==> config.mk <==
export PLATFORM = asap7
export DESIGN_NAME = fft_bfly_sched
export DESIGN_NICKNAME = d
export VERILOG_FILES = /design/src/rtl/fft_bfly_sched.sv
export SDC_FILE = /design/constraint.sdc
export NUM_CORES = 1
export LEC_CHECK = 0
export BUFFER_PORTS_ARGS = -buffer_cell BUFx2_ASAP7_75t_R
export CAP_MARGIN = 5
export CORE_MARGIN = 2
export CORE_UTILIZATION = 55
export CORNER = TC
export DETAILED_ROUTE_END_ITERATION = 7
export PLACE_DENSITY = 0.81
export SLEW_MARGIN = 20
export SYNTH_ARGS = -nofsm -noshare
export SYNTH_HDL_FRONTEND = slang
export SYNTH_SLANG_ARGS = --single-unit
export TNS_END_PERCENT = 10
==> constraint.sdc <==
# times in ps, capacitances in fF
create_clock -name clk -period 1460 [get_ports clk]
set_input_delay 219 -clock clk [delete_from_list [all_inputs] [get_ports clk]]
set_output_delay 219 -clock clk [all_outputs]
set_load 5 [all_outputs]
==> src/rtl/fft_bfly_sched.sv <==
// Operand-side butterfly sequencer for the in-place radix-2 DIT FFT engine.
// Issues one butterfly read per cycle and holds each stage until all of its results return.
module fft_bfly_sched #(
  parameter int ADDR_WIDTH = 10,
  parameter int RAM_RD_LAT = 1
) (
  input  logic                  clk,
  input  logic                  rst_n,
  input  logic                  start,
  input  logic [4:0]            cfg_log2n,
  input  logic                  bfly_vld,
  output logic                  rd_en,
  output logic [ADDR_WIDTH-1:0] rd_addr_a,
  output logic [ADDR_WIDTH-1:0] rd_addr_b,
  output logic [ADDR_WIDTH-2:0] tw_addr,
  output logic                  mult_en,
  output logic                  first_lev_s,
  output logic [ADDR_WIDTH-1:0] fft_i_index,
  output logic [4:0]            stage_idx,
  output logic                  busy,
  output logic                  done,
  output logic                  cfg_err
);
  // state | meaning
  // IDLE  | waiting for start
  // ISSUE | one butterfly read per cycle, k = 0 .. N/2-1
  // DRAIN | reads stopped, waiting for the rest of the stage's results
  // DONE  | one-cycle completion pulse
  typedef enum logic [1:0] {IDLE, ISSUE, DRAIN, DONE} state_t;

  state_t                state, state_nxt;
  logic [4:0]            log2n, stage, lm1;
  logic [ADDR_WIDTH-1:0] k, ret_cnt, half, span, pos, grp, addr_a;
  logic [ADDR_WIDTH-2:0] tw;
  logic                  cfg_ok, issue, last_k, last_stage, drained, overflow;

  logic                  vld_pipe  [RAM_RD_LAT];
  logic                  flev_pipe [RAM_RD_LAT];
  logic [ADDR_WIDTH-1:0] idx_pipe  [RAM_RD_LAT];

  assign cfg_ok     = (cfg_log2n != 5'd0) && (cfg_log2n <= 5'(ADDR_WIDTH));
  assign lm1        = log2n - 5'd1;
  assign half       = ADDR_WIDTH'(1) << lm1;
  assign span       = ADDR_WIDTH'(1) << stage;
  assign pos        = k & (span - ADDR_WIDTH'(1));
  assign grp        = k >> stage;
  assign addr_a     = (grp << (stage + 5'd1)) | pos;
  assign tw         = (ADDR_WIDTH-1)'(pos << (lm1 - stage));
  assign issue      = (state == ISSUE);
  assign last_k     = (k == half - ADDR_WIDTH'(1));
  assign last_stage = (stage == lm1);
  // ret_cnt saturates at half, so an early-full count also releases the stage
  assign drained    = (ret_cnt == half) || ((ret_cnt + ADDR_WIDTH'(bfly_vld)) == half);
  assign overflow   = bfly_vld && (ret_cnt == half) && (state != IDLE);

  always_comb begin
    state_nxt = state;
    case (state)
      IDLE:    if (start && cfg_ok) state_nxt = ISSUE;
      ISSUE:   if (last_k) state_nxt = DRAIN;
      DRAIN:   if (drained) state_nxt = last_stage ? DONE : ISSUE;
      DONE:    state_nxt = IDLE;
      default: state_nxt = IDLE;
    endcase
  end

  always_ff @(posedge clk) begin
    if (!rst_n) begin
      state   <= IDLE;
      log2n   <= '0;
      stage   <= '0;
      k       <= '0;
      ret_cnt <= '0;
      cfg_err <= 1'b0;
    end else begin
      state   <= state_nxt;
      cfg_err <= overflow || ((state == IDLE) && start && !cfg_ok);
      if ((state == IDLE) && start && cfg_ok) begin
        log2n   <= cfg_log2n;
        stage   <= '0;
        k       <= '0;
        ret_cnt <= '0;
      end
      if (issue) k <= k + ADDR_WIDTH'(1);
      if ((issue || (state == DRAIN)) && bfly_vld && (ret_cnt != half))
        ret_cnt <= ret_cnt + ADDR_WIDTH'(1);
      if ((state == DRAIN) && drained && !last_stage) begin
        stage   <= stage + 5'd1;
        k       <= '0;
        ret_cnt <= '0;
      end
    end
  end

  // Issue strobes delayed to line up with the RAM/ROM read data
  always_ff @(posedge clk) begin
    if (!rst_n) begin
      for (int i = 0; i < RAM_RD_LAT; i++) begin
        vld_pipe[i]  <= 1'b0;
        flev_pipe[i] <= 1'b0;
        idx_pipe[i]  <= '0;
      end
    end else begin
      vld_pipe[0]  <= issue;
      flev_pipe[0] <= issue && (stage == 5'd0);
      idx_pipe[0]  <= rd_addr_a;
      for (int i = 1; i < RAM_RD_LAT; i++) begin
        vld_pipe[i]  <= vld_pipe[i-1];
        flev_pipe[i] <= flev_pipe[i-1];
        idx_pipe[i]  <= idx_pipe[i-1];
      end
    end
  end

  assign rd_en       = issue;
  assign rd_addr_a   = issue ? addr_a : '0;
  assign rd_addr_b   = issue ? (addr_a + span) : '0;
  assign tw_addr     = issue ? tw : '0;
  assign mult_en     = vld_pipe[RAM_RD_LAT-1];
  assign first_lev_s = flev_pipe[RAM_RD_LAT-1];
  assign fft_i_index = idx_pipe[RAM_RD_LAT-1];
  assign stage_idx   = stage;
  assign busy        = (state != IDLE);
  assign done        = (state == DONE);

endmodule
==> run summary, run 1 <==
Leak: 0.0804 µW
Sequential fraction of the synthesis area: 19.0%
Max Cap Viol: 0
Root buf cell: BUFx4
Final Hold Vio Count: 0
Crit-path leading delay family: adder cells
Status: complete, no violations
Synth area leaders: DFFHQNx1 (19%), OA21x2 (9.9%), AND2x2 (7.4%), OA211x2 (7.3%), XNOR2x2 (6.1%)
Core area: 120 µm²
Top cell type's share of synthesized area: 19.0%
Post-CTS Setup Inserts: 0
WHS: 74.2 ps
Port bufs: 58
Num rows: 40
Crit Reg-Reg Startpoint: log2n[0]$_SDFFE_PN0P_
Clock power share: 28.0%
Design area: 74.5 µm²
Hold buffer count at CTS: 0
Average size of a mapped cell: 0.111 µm²
CP startpoint kind: register
Gate Count Post-Synth: 618
Vias in the first global route: 5,042
Die width: 15.2 µm
Non-Filler Instances: 727
Router iterations before antenna repair: 4
Area Growth Syn to Fin: 8.08%
Worst Path Class, Setup: reg -> out
Final Max Slew Viols: 0
Share of cells above drive strength 1: 45.3%
Fmax: 1290 MHz
Hold crit path type: reg -> reg
Final Setup Violations: 0
WL final: 1620 µm
Cell Int Power: 92.0 µW
TNS Setup: 0 ps
Avg WL per Cell: 2.22 µm
Slew margin rel.: 44.5%
Nets: 658
I/O pin count: 59
Placed insts: 719
GRT Total Usage: 8.26%
CTS tree: done
Critical path depth: 8
HPWL reported at the end of detailed placement: 1230 µm
Wire length on M3: 784 µm
Die ar.: 231 µm²
Sw Pwr: 51.8 µW
Vias per cell: 7.99
Post-Syn Area: 68.9 µm²
Most frequent cells in the layout: OA21x2 (67), INVx1 (60), BUFx2 (59)
Critical Path AT: 557 ps
Routability congestion estimate: 0.601
Combinational Power Share: 43.0%
Yosys warnings: 1
DRC Markers: 0
RR Endpoint: ret_cnt[5]$_SDFFE_PP0P_
Final Critical Period: 776 ps
VDD IR max: 1260 µV
RSZ-0062 raised after global routing: no
GRT overflow: 0
Die height: 15.2 µm
Clk Latency, worst-skew pair: 61 ps
Crit path max fanout: 16
H-tree levels: 2
Clk buf depth: 2
Buf/Inv on CP: 2
Crit path top cell by count: FAx1
Slew @ Worst Pin: 178 ps
WHS Path Cells: 1
Clock skew: 4.55 ps
CP endpoint kind: output pin
CTS Buf Count: 5
Seq pwr share: 29.0%
Largest net degree at the start of global routing: 40
Post-synth cell types: 36
Dominant cell type by area after synthesis: DFFHQNx1
Resize count post-CTS: 0
Slowest stage delay, CP: 111 ps
Initial Util: 57.4%
Switching share of power: 36.0%
Wl on M2: 598 µm
Post-route ant nets: 0
Placed cell area: 72.7 µm²
CP endpoint: tw_addr[7]
Crit-path slowest cell: DFFHQNx1
M4 WL: 207 µm
Diodes inserted: 0
Total number of vias: 5,807
First-pass GRT wire length: 2540 µm
Iteration-0 DRC Markers: 158
Reg2reg setup slack: 965 ps
Synthesized flop and latch total: 45
CP required: 1241 ps
Power Density: 1930 mW/mm²
Clock Sink Count: 45
Final period util: 53.1%
Source of the critical timing path: log2n[0]$_SDFFE_PN0P_
Most common cell after layout, fill and taps aside: OA21x2
Crit-path cells: XNOR2x2 -> FAx1 -> INVx1 -> FAx1 -> FAx1 -> NOR2x1 -> OA211x2 -> BUFx2
Reg2Reg Depth: 8
Synth Net Count: 630
Clock transition at path regs: 27 ps
==> logic make-up after synthesis <==
family	share of synthesized area, %
AND/OR/NAND/NOR	32.0
XOR/XNOR	6.98
flip-flops	19.0
adder cells (fa/ha/maj)	0.889
AO/OA/AOI/OAI	32.3
buffers and inverters	8.76
==> power by group through the flow <==
stage	Clock (µW)	Combinational, µW	Sequential (µW)
floorplan	0	56.3	41.3
finish	40.4	61.8	41.7
detailed placement	0	61.3	43.3
global placement	0	59.9	43.2
CTS	40.7	61.5	41.6
global route	41.9	64.2	41.8
==> layout make-up <==
type | instances | area [µm²]
inverter | 60 | 2.62
multi-input combinational | 469 | 49.7
sequential | 45 | 13.1
tap | 80 | 2.33
clock buffer | 8 | 1.82
timing repair buffer | 65 | 4.83
fill | 638 | 45.7
==> worst register-to-register path, delay by kind of cell, from the launching register on <==
kind	cells	stage delay, ps
AO/OA/AOI/OAI	4	198
AND/OR/NAND/NOR	4	183
flip-flops	1	111
==> flip-flops by register name, summed over array words and instances (netlist names) <==
| name | flops |
|---|---|
| k | 10 |
| flev_pipe | 1 |
| log2n | 5 |
| state | 2 |
| idx_pipe | 10 |
| vld_pipe | 1 |
| stage_idx | 5 |
| ret_cnt | 10 |
| cfg_err | 1 |
==> cells in the mapped netlist <==
cell type / instances
AOI21x1: 9
NOR2x1: 18
AND5x1: 6
AO33x2: 1
AO221x1: 6
OA21x2: 67
AOI211x1: 7
BUFx6f: 2
BUFx4f: 1
OR5x1: 2
AO22x1: 1
AND3x1: 46
XNOR2x2: 26
AO31x2: 2
NAND3x1: 3
NOR3x1: 7
BUFx2: 40
AO21x1: 42
AO32x1: 4
XOR2x2: 4
BUFx3: 1
OAI21x1: 11
OA31x2: 2
INVx1: 60
OR3x1: 25
NAND2x1: 33
OA33x2: 1
AND4x1: 13
OR4x1: 11
AND2x2: 58
OA211x2: 43
FAx1: 3
OR2x2: 15
OAI22x1: 2
DFFHQNx1: 45
AO211x2: 1
==> worst min path at each step <==
stage	from	end	slack [ps]
after global routing	ret_cnt[7]$_SDFFE_PP0P_	ret_cnt[7]$_SDFFE_PP0P_	77
after detailed placement	ret_cnt[7]$_SDFFE_PP0P_	ret_cnt[7]$_SDFFE_PP0P_	75
after global placement	ret_cnt[7]$_SDFFE_PP0P_	ret_cnt[7]$_SDFFE_PP0P_	74
after CTS	ret_cnt[7]$_SDFFE_PP0P_	ret_cnt[7]$_SDFFE_PP0P_	74
final	ret_cnt[7]$_SDFFE_PP0P_	ret_cnt[7]$_SDFFE_PP0P_	74
after floorplan	ret_cnt[7]$_SDFFE_PP0P_	ret_cnt[7]$_SDFFE_PP0P_	72
==> through the flow <==
stage,util [%],total power (µW),setup slack (ps)
after floorplan,-,97.6,798
after global routing,62.0,148,664
final,62.0,144,684
after detailed placement,60.5,105,761
after CTS,62.0,144,685
after global placement,60.2,103,677
==> metal layers <==
layer	global-route usage [%]	share of wire [%]
M2	19.7	37
M3	16.3	49
M4	2.61	13
M5	1.31	1.5
M6	0	0
M7	0	0
(Power assumes the default switching activity.)
==> run 2: changes to the inputs <==
--- a/config.mk
+++ b/config.mk
@@ -8,10 +8,10 @@
 export BUFFER_PORTS_ARGS = -buffer_cell BUFx2_ASAP7_75t_R
 export CAP_MARGIN = 5
 export CORE_MARGIN = 2
-export CORE_UTILIZATION = 55
+export CORE_UTILIZATION = 54
 export CORNER = TC
 export DETAILED_ROUTE_END_ITERATION = 7
-export PLACE_DENSITY = 0.81
+export PLACE_DENSITY = 0.83
 export SLEW_MARGIN = 20
 export SYNTH_ARGS = -nofsm -noshare
 export SYNTH_HDL_FRONTEND = slang
==> constraint.sdc (replaced) <==
# times in ps, capacitances in fF
create_clock -name clk -period 680 [get_ports clk]
set_input_delay 102 -clock clk [delete_from_list [all_inputs] [get_ports clk]]
set_output_delay 102 -clock clk [all_outputs]
set_load 5 [all_outputs]
==> run summary, run 2 (synthesis gave the netlist of run 1 again) <==
WHS Path Cells: 2 (+1)
Post-CTS Setup Inserts: 0 (unchanged)
GRT Total Usage: 8.29% (+0.028 points)
Reg2reg setup slack: 192 ps (-773 ps)
Clock transition at path regs: 28 ps (about the same)
RR Endpoint: k[8]$_SDFFE_PP0P_
RSZ-0062 raised after global routing: no
Final Critical Period: 638 ps
Status: complete, no violations
Most frequent cells in the layout: OA21x2 (67), INVx1 (60), BUFx2 (59)
Min-Delay Startpoint: cfg_log2n[2]
CTS tree: done
Resize count post-CTS: 0 (unchanged)
Core area: 124 µm² (+3.5%)
Post-route ant nets: 0 (unchanged)
Non-Filler Instances: 730 (+0.41%)
Die ar.: 234 µm² (+1.4%)
H-tree levels: 2 (unchanged)
Placed insts: 722 (+0.42%)
Reg2Reg Depth: 8 (unchanged)
CTS Buf Count: 5 (unchanged)
Router iterations before antenna repair: 4 (unchanged)
Slew @ Worst Pin: 177 ps (-0.821 ps)
Share of cells above drive strength 1: 45.4% (+0.084 points)
Avg WL per Cell: 2.21 µm (-0.41%)
Routability congestion estimate: 0.612 (+1.7%)
Fill count: 632 (-0.94%)
First-pass GRT wire length: 2550 µm (+0.39%)
Slew margin rel.: 44.8% (+0.26 points)
Diodes inserted: 0 (unchanged)
Regs by FF count: idx_pipe x10, k x10, ret_cnt x10
Most common cell after layout, fill and taps aside: OA21x2
Initial Util: 55.4% (-1.9 points)
Max Cap Viol: 0 (unchanged)
Vias per cell: 7.93 (-0.72%)
Total number of vias: 5,789 (-0.31%)
Crit Reg-Reg Startpoint: ret_cnt[2]$_SDFFE_PP0P_
Final Max Slew Viols: 0 (unchanged)
Final core occ: 59.6% (-2.4 points)
Fmax: 1570 MHz
Hold buffer count at CTS: 0 (unchanged)
Clk buf depth: 2 (unchanged)
Overall Power: 290 µW (+100%)
CP required: 578 ps (-663 ps)
Clock skew: 3.97 ps (-0.579 ps)
Leak: 0.0798 µW (-0.76%)
Area Growth Syn to Fin: 7.62%
Critical Path AT: 536 ps (-20 ps)
I/O pin count: 59 (unchanged)
Die width: 15.3 µm (+0.68%)
CP endpoint kind: output pin
GRT overflow: 0 (unchanged)
Worst Path Class, Setup: reg -> out
Iteration-0 DRC Markers: 186 (+18%)
HPWL reported at the end of detailed placement: 1260 µm (+2.0%)
VDD IR max: 2250 µV (+78%)
Vias in the first global route: 5,216 (+3.5%)
Final Setup Violations: 0 (unchanged)
TNS Setup: 0 ps (unchanged)
Port bufs: 58 (unchanged)
Final period util: 93.9%
CP startpoint kind: register
Final Hold Vio Count: 0 (unchanged)
WL final: 1620 µm (unchanged)
Power Density: 3920 mW/mm² (+100%)
Largest net degree at the start of global routing: 39 (-2.5%)
Hold crit path type: in -> reg
Hold path endpoint: log2n[2]$_SDFFE_PN0P_
Root buf cell: BUFx4
Crit path max fanout: 35 (+19)
Nets: 659 (+0.15%)
Clk Latency, worst-skew pair: 61 ps (about the same)
DRC Markers: 0 (unchanged)
Clock Sink Count: 45 (unchanged)
Num rows: 41 (+2.5%)
Die height: 15.3 µm (+0.68%)
==> run 2: cell types whose count changed in the layout (fill, tap and decap cells not counted) <==
cell	previous run	this run
BUFx10	0	2
BUFx3	6	7
BUFx24	3	1
==> run 2: worst max path at each step <==
| stage | start | endpoint | slack, ps | depth (start not counted) |
|---|---|---|---|---|
| 2_1_floorplan | stage_idx[0]$_SDFFE_PN0P_ | tw_addr[6] | 135 | 13 |
| 6_report | stage_idx[0]$_SDFFE_PN0P_ | rd_addr_b[4] | 42 | 10 |
| 5_1_grt | stage_idx[0]$_SDFFE_PN0P_ | rd_addr_b[4] | 27 | 10 |
| 3_5_place_dp | stage_idx[0]$_SDFFE_PN0P_ | rd_addr_b[4] | 116 | 10 |
| 3_3_place_gp | log2n[0]$_SDFFE_PN0P_ | tw_addr[4] | 47 | 8 |
| 4_1_cts | stage_idx[0]$_SDFFE_PN0P_ | rd_addr_b[4] | 46 | 10 |
==> run 2: per-layer routing <==
metal	GRT usage, %	vias to the layer above	share of wire [%]	routed length [µm]
M1	-	2238	-	-
M2	18.5	3051	36	577
M3	17.4	457	50	805
M4	2.09	43	13	203
M5	1.95	0	1.9	30
M6	0	0	0	0
M7	0	-	0	0
==> run 2: final cells by class <==
cell class	instances	area, µm²	area share [%]
Clock buffer	8	1.36	1.83
Inverter	60	2.62	3.54
Multi-Input combinational cell	469	49.7	67.1
Sequential cell	45	13.1	17.7
Tap cell	82	2.39	3.22
Timing Repair Buffer	66	4.91	6.63
==> run 2: power by group <==
part | internal [µW] | switching, µW | total [µW]
sequential | 83.5 | 5.38 | 88.9
clock | 40.2 | 27.9 | 68.1
combinational | 56.9 | 76.3 | 133
==> run 2: stage by stage <==
| stage | hold WS (ps) | area [µm²] | setup WS [ps] |
|---|---|---|---|
| 2_1_floorplan | 71.9 | 68.9 | 135 |
| 3_3_place_gp | 76.6 | 72.6 | 46.7 |
| 3_5_place_dp | 78.2 | 72.8 | 116 |
| 4_1_cts | 70.7 | 74.2 | 46.2 |
| 5_1_grt | 69.5 | 74.2 | 27.4 |
| 6_report | 72.4 | 74.2 | 41.8 |
==> run 2: critical path: stages (launching register included) <==
cell and delay (ps):
DFFHQNx1 58, BUFx3 51, INVx1 71, OA211x2 69, OR4x1 42, AND3x1 28
OA211x2 35, AO21x1 25, AO221x1 38, OA21x2 27, BUFx2 27
==> run 3: changes to the inputs <==
--- a/config.mk
+++ b/config.mk
@@ -6,12 +6,11 @@
 export NUM_CORES = 1
 export LEC_CHECK = 0
 export BUFFER_PORTS_ARGS = -buffer_cell BUFx2_ASAP7_75t_R
-export CAP_MARGIN = 5
 export CORE_MARGIN = 2
-export CORE_UTILIZATION = 54
+export CORE_UTILIZATION = 55
 export CORNER = TC
 export DETAILED_ROUTE_END_ITERATION = 7
-export PLACE_DENSITY = 0.83
+export PLACE_DENSITY = 0.81
 export SLEW_MARGIN = 20
 export SYNTH_ARGS = -nofsm -noshare
 export SYNTH_HDL_FRONTEND = slang
==> constraint.sdc (replaced) <==
# times in ps, capacitances in fF
create_clock -name clk -period 700 [get_ports clk]
set_input_delay 105 -clock clk [delete_from_list [all_inputs] [get_ports clk]]
set_output_delay 105 -clock clk [all_outputs]
set_load 5 [all_outputs]
==> run summary, run 3 (synthesis gave the netlist of run 1 again) <==
Nets: 658 (-0.15%)
Crit Reg-Reg Startpoint: ret_cnt[2]$_SDFFE_PP0P_
Most frequent cells in the layout: OA21x2 (67), INVx1 (60), BUFx2 (59)
Resize count post-CTS: 0 (unchanged)
WHS Path Cells: 2 (unchanged)
Iteration-0 DRC Markers: 187 (+0.54%)
Cell Int Power: 165 µW (-8.8%)
Regs by FF count: idx_pipe x10, k x10, ret_cnt x10
Reg2reg setup slack: 217 ps (+24 ps)
Share of cells above drive strength 1: 45.3% (-0.084 points)
Port bufs: 58 (unchanged)
Clock transition at path regs: 31 ps (+4 ps)
Largest net degree at the start of global routing: 40 (+2.6%)
I/O pin count: 59 (unchanged)
DRC Markers: 0 (unchanged)
GRT overflow: 0 (unchanged)
CTS tree: done
WL final: 1610 µm (-0.56%)
Min-Delay Startpoint: cfg_log2n[0]
Placed cell area: 72.7 µm² (-0.20%)
Clock power share: 21.2% (-2.3 points)
RR Endpoint: k[8]$_SDFFE_PP0P_
GRT Total Usage: 8.26% (-0.026 points)
Routability congestion estimate: 0.606 (-1.0%)
CP startpoint kind: register
Hold crit path type: in -> reg
Die ar.: 231 µm² (-1.4%)
Initial Util: 57.4% (+1.9 points)
Clock Sink Count: 45 (unchanged)
TNS Setup: 0 ps (unchanged)
Total number of vias: 5,899 (+1.9%)
Switching share of power: 39.7% (+1.9 points)
Sw Pwr: 109 µW (-1.0%)
Critical Path AT: 542 ps (+6 ps)
Final Critical Period: 647 ps
Core area: 120 µm² (-3.4%)
VDD IR max: 2100 µV (-6.6%)
Router iterations before antenna repair: 6 (+2)
Clock skew: 5.33 ps (+1.36 ps)
Combinational Power Share: 47.2% (+1.3 points)
Diodes inserted: 0 (unchanged)
Num rows: 40 (-2.4%)
Fill count: 641 (+1.4%)
Placed insts: 719 (-0.42%)
CP endpoint kind: output pin
Die height: 15.2 µm (-0.68%)
H-tree levels: 2 (unchanged)
HPWL reported at the end of detailed placement: 1240 µm (-1.7%)
M4 WL: 226 µm (+11%)
Pre-CTS WS: 126 ps (+9.67 ps)
Vias per cell: 8.11 (+2.3%)
Final Max Slew Viols: 0 (unchanged)
CTS Buf Count: 5 (unchanged)
Seq pwr share: 31.6% (+1.0 points)
RSZ-0062 raised after global routing: no
Reg2Reg Depth: 8 (unchanged)
Final worst setup slack: 52.6 ps (+10.8 ps)
Post-route ant nets: 0 (unchanged)
Design area: 73.8 µm² (-0.51%)
Vias in the first global route: 4,994 (-4.3%)
Power Density: 3700 mW/mm² (-5.4%)
Root buf cell: BUFx4
Non-Filler Instances: 727 (-0.41%)
Leak: 0.0792 µW (-0.73%)
Avg WL per Cell: 2.21 µm (-0.15%)
Status: complete, no violations
Area Growth Syn to Fin: 7.07%
CP required: 595 ps (+17 ps)
Most common cell after layout, fill and taps aside: OA21x2
Max Cap Viol: 0 (unchanged)
Slew margin rel.: 45.5% (+0.76 points)
Post-CTS Setup Inserts: 0 (unchanged)
Final period util: 92.5%
Final Hold Vio Count: 0 (unchanged)
Slew @ Worst Pin: 174 ps (-2.44 ps)
Hold path endpoint: log2n[0]$_SDFFE_PN0P_
Clk buf depth: 2 (unchanged)
Wire length on M3: 755 µm (-6.2%)
Hold buffer count at CTS: 0 (unchanged)
Fmax: 1540 MHz
First-pass GRT wire length: 2520 µm (-0.83%)
Wl on M2: 599 µm (+3.8%)
Clk Latency, worst-skew pair: 62 ps (about the same)
Die width: 15.2 µm (-0.68%)
Final Setup Violations: 0 (unchanged)
Worst Path Class, Setup: reg -> out
Crit path max fanout: 35 (unchanged)
==> run 3: cell types whose count changed in the layout (fill, tap and decap cells not counted), sizes merged <==
cell  delta
INV      +2
BUF      -3
==> run 3: layout make-up <==
type,count,area [µm²],area share (%)
Clock inverter,2,0.175,0.237
Timing Repair Buffer,65,4.83,6.54
Inverter,60,2.62,3.56
Multi-Input combinational cell,469,49.7,67.4
Sequential cell,45,13.1,17.8
Tap cell,80,2.33,3.16
Clock buffer,6,0.948,1.28
==> run 3: worst max-delay path by stage <==
stage / from / slack [ps] / endpoint
CTS: log2n[1]$_SDFFE_PN0P_ / 54 / tw_addr[7]
detailed placement: log2n[1]$_SDFFE_PN0P_ / 126 / tw_addr[7]
finish: stage_idx[0]$_SDFFE_PN0P_ / 53 / rd_addr_b[4]
global route: log2n[1]$_SDFFE_PN0P_ / 32 / tw_addr[7]
floorplan: stage_idx[0]$_SDFFE_PN0P_ / 152 / tw_addr[6]
global placement: log2n[1]$_SDFFE_PN0P_ / 48 / tw_addr[4]
==> run 3: routing by layer <==
layer  part of all wire [%]  GRT usage [%]  up-vias
M7                        0              0        -
M6                        0              0        0
M5                      1.6           1.38        0
M4                       14           2.97       45
M3                       47           15.7      495
M2                       37           20.0     3124
M1                        -              -     2235
==> run 3: worst max-delay path: stages, from the launching register on <==
cell	delay, ps
DFFHQNx1	59
BUFx3	51
INVx1	71
OA211x2	70
OR4x1	42
AND3x1	27
OA211x2	34
AO21x1	25
AO221x1	39
OA21x2	27
BUFx2	27
==> run 3: metrics by stage <==
stage | hold slack [ps] | total power, µW | utilization (%)
after floorplan | 71.9 | 203 | -
after global placement | 76.5 | 215 | 60.3
after detailed placement | 77.4 | 218 | 60.5
after CTS | 74.4 | 273 | 61.4
after global routing | 73.1 | 282 | 61.4
final | 75.0 | 273 | 61.4
==> run 3: power by group through the flow <==
stage          Combinational, µW  Sequential [µW]  Clock, µW
3_5_place_dp                 128             89.7          0
2_1_floorplan                117             86.0          0
4_1_cts                      128             86.3       58.3
6_report                     129             86.3       58.0
3_3_place_gp                 126             89.6          0
5_1_grt                      135             86.6       60.5
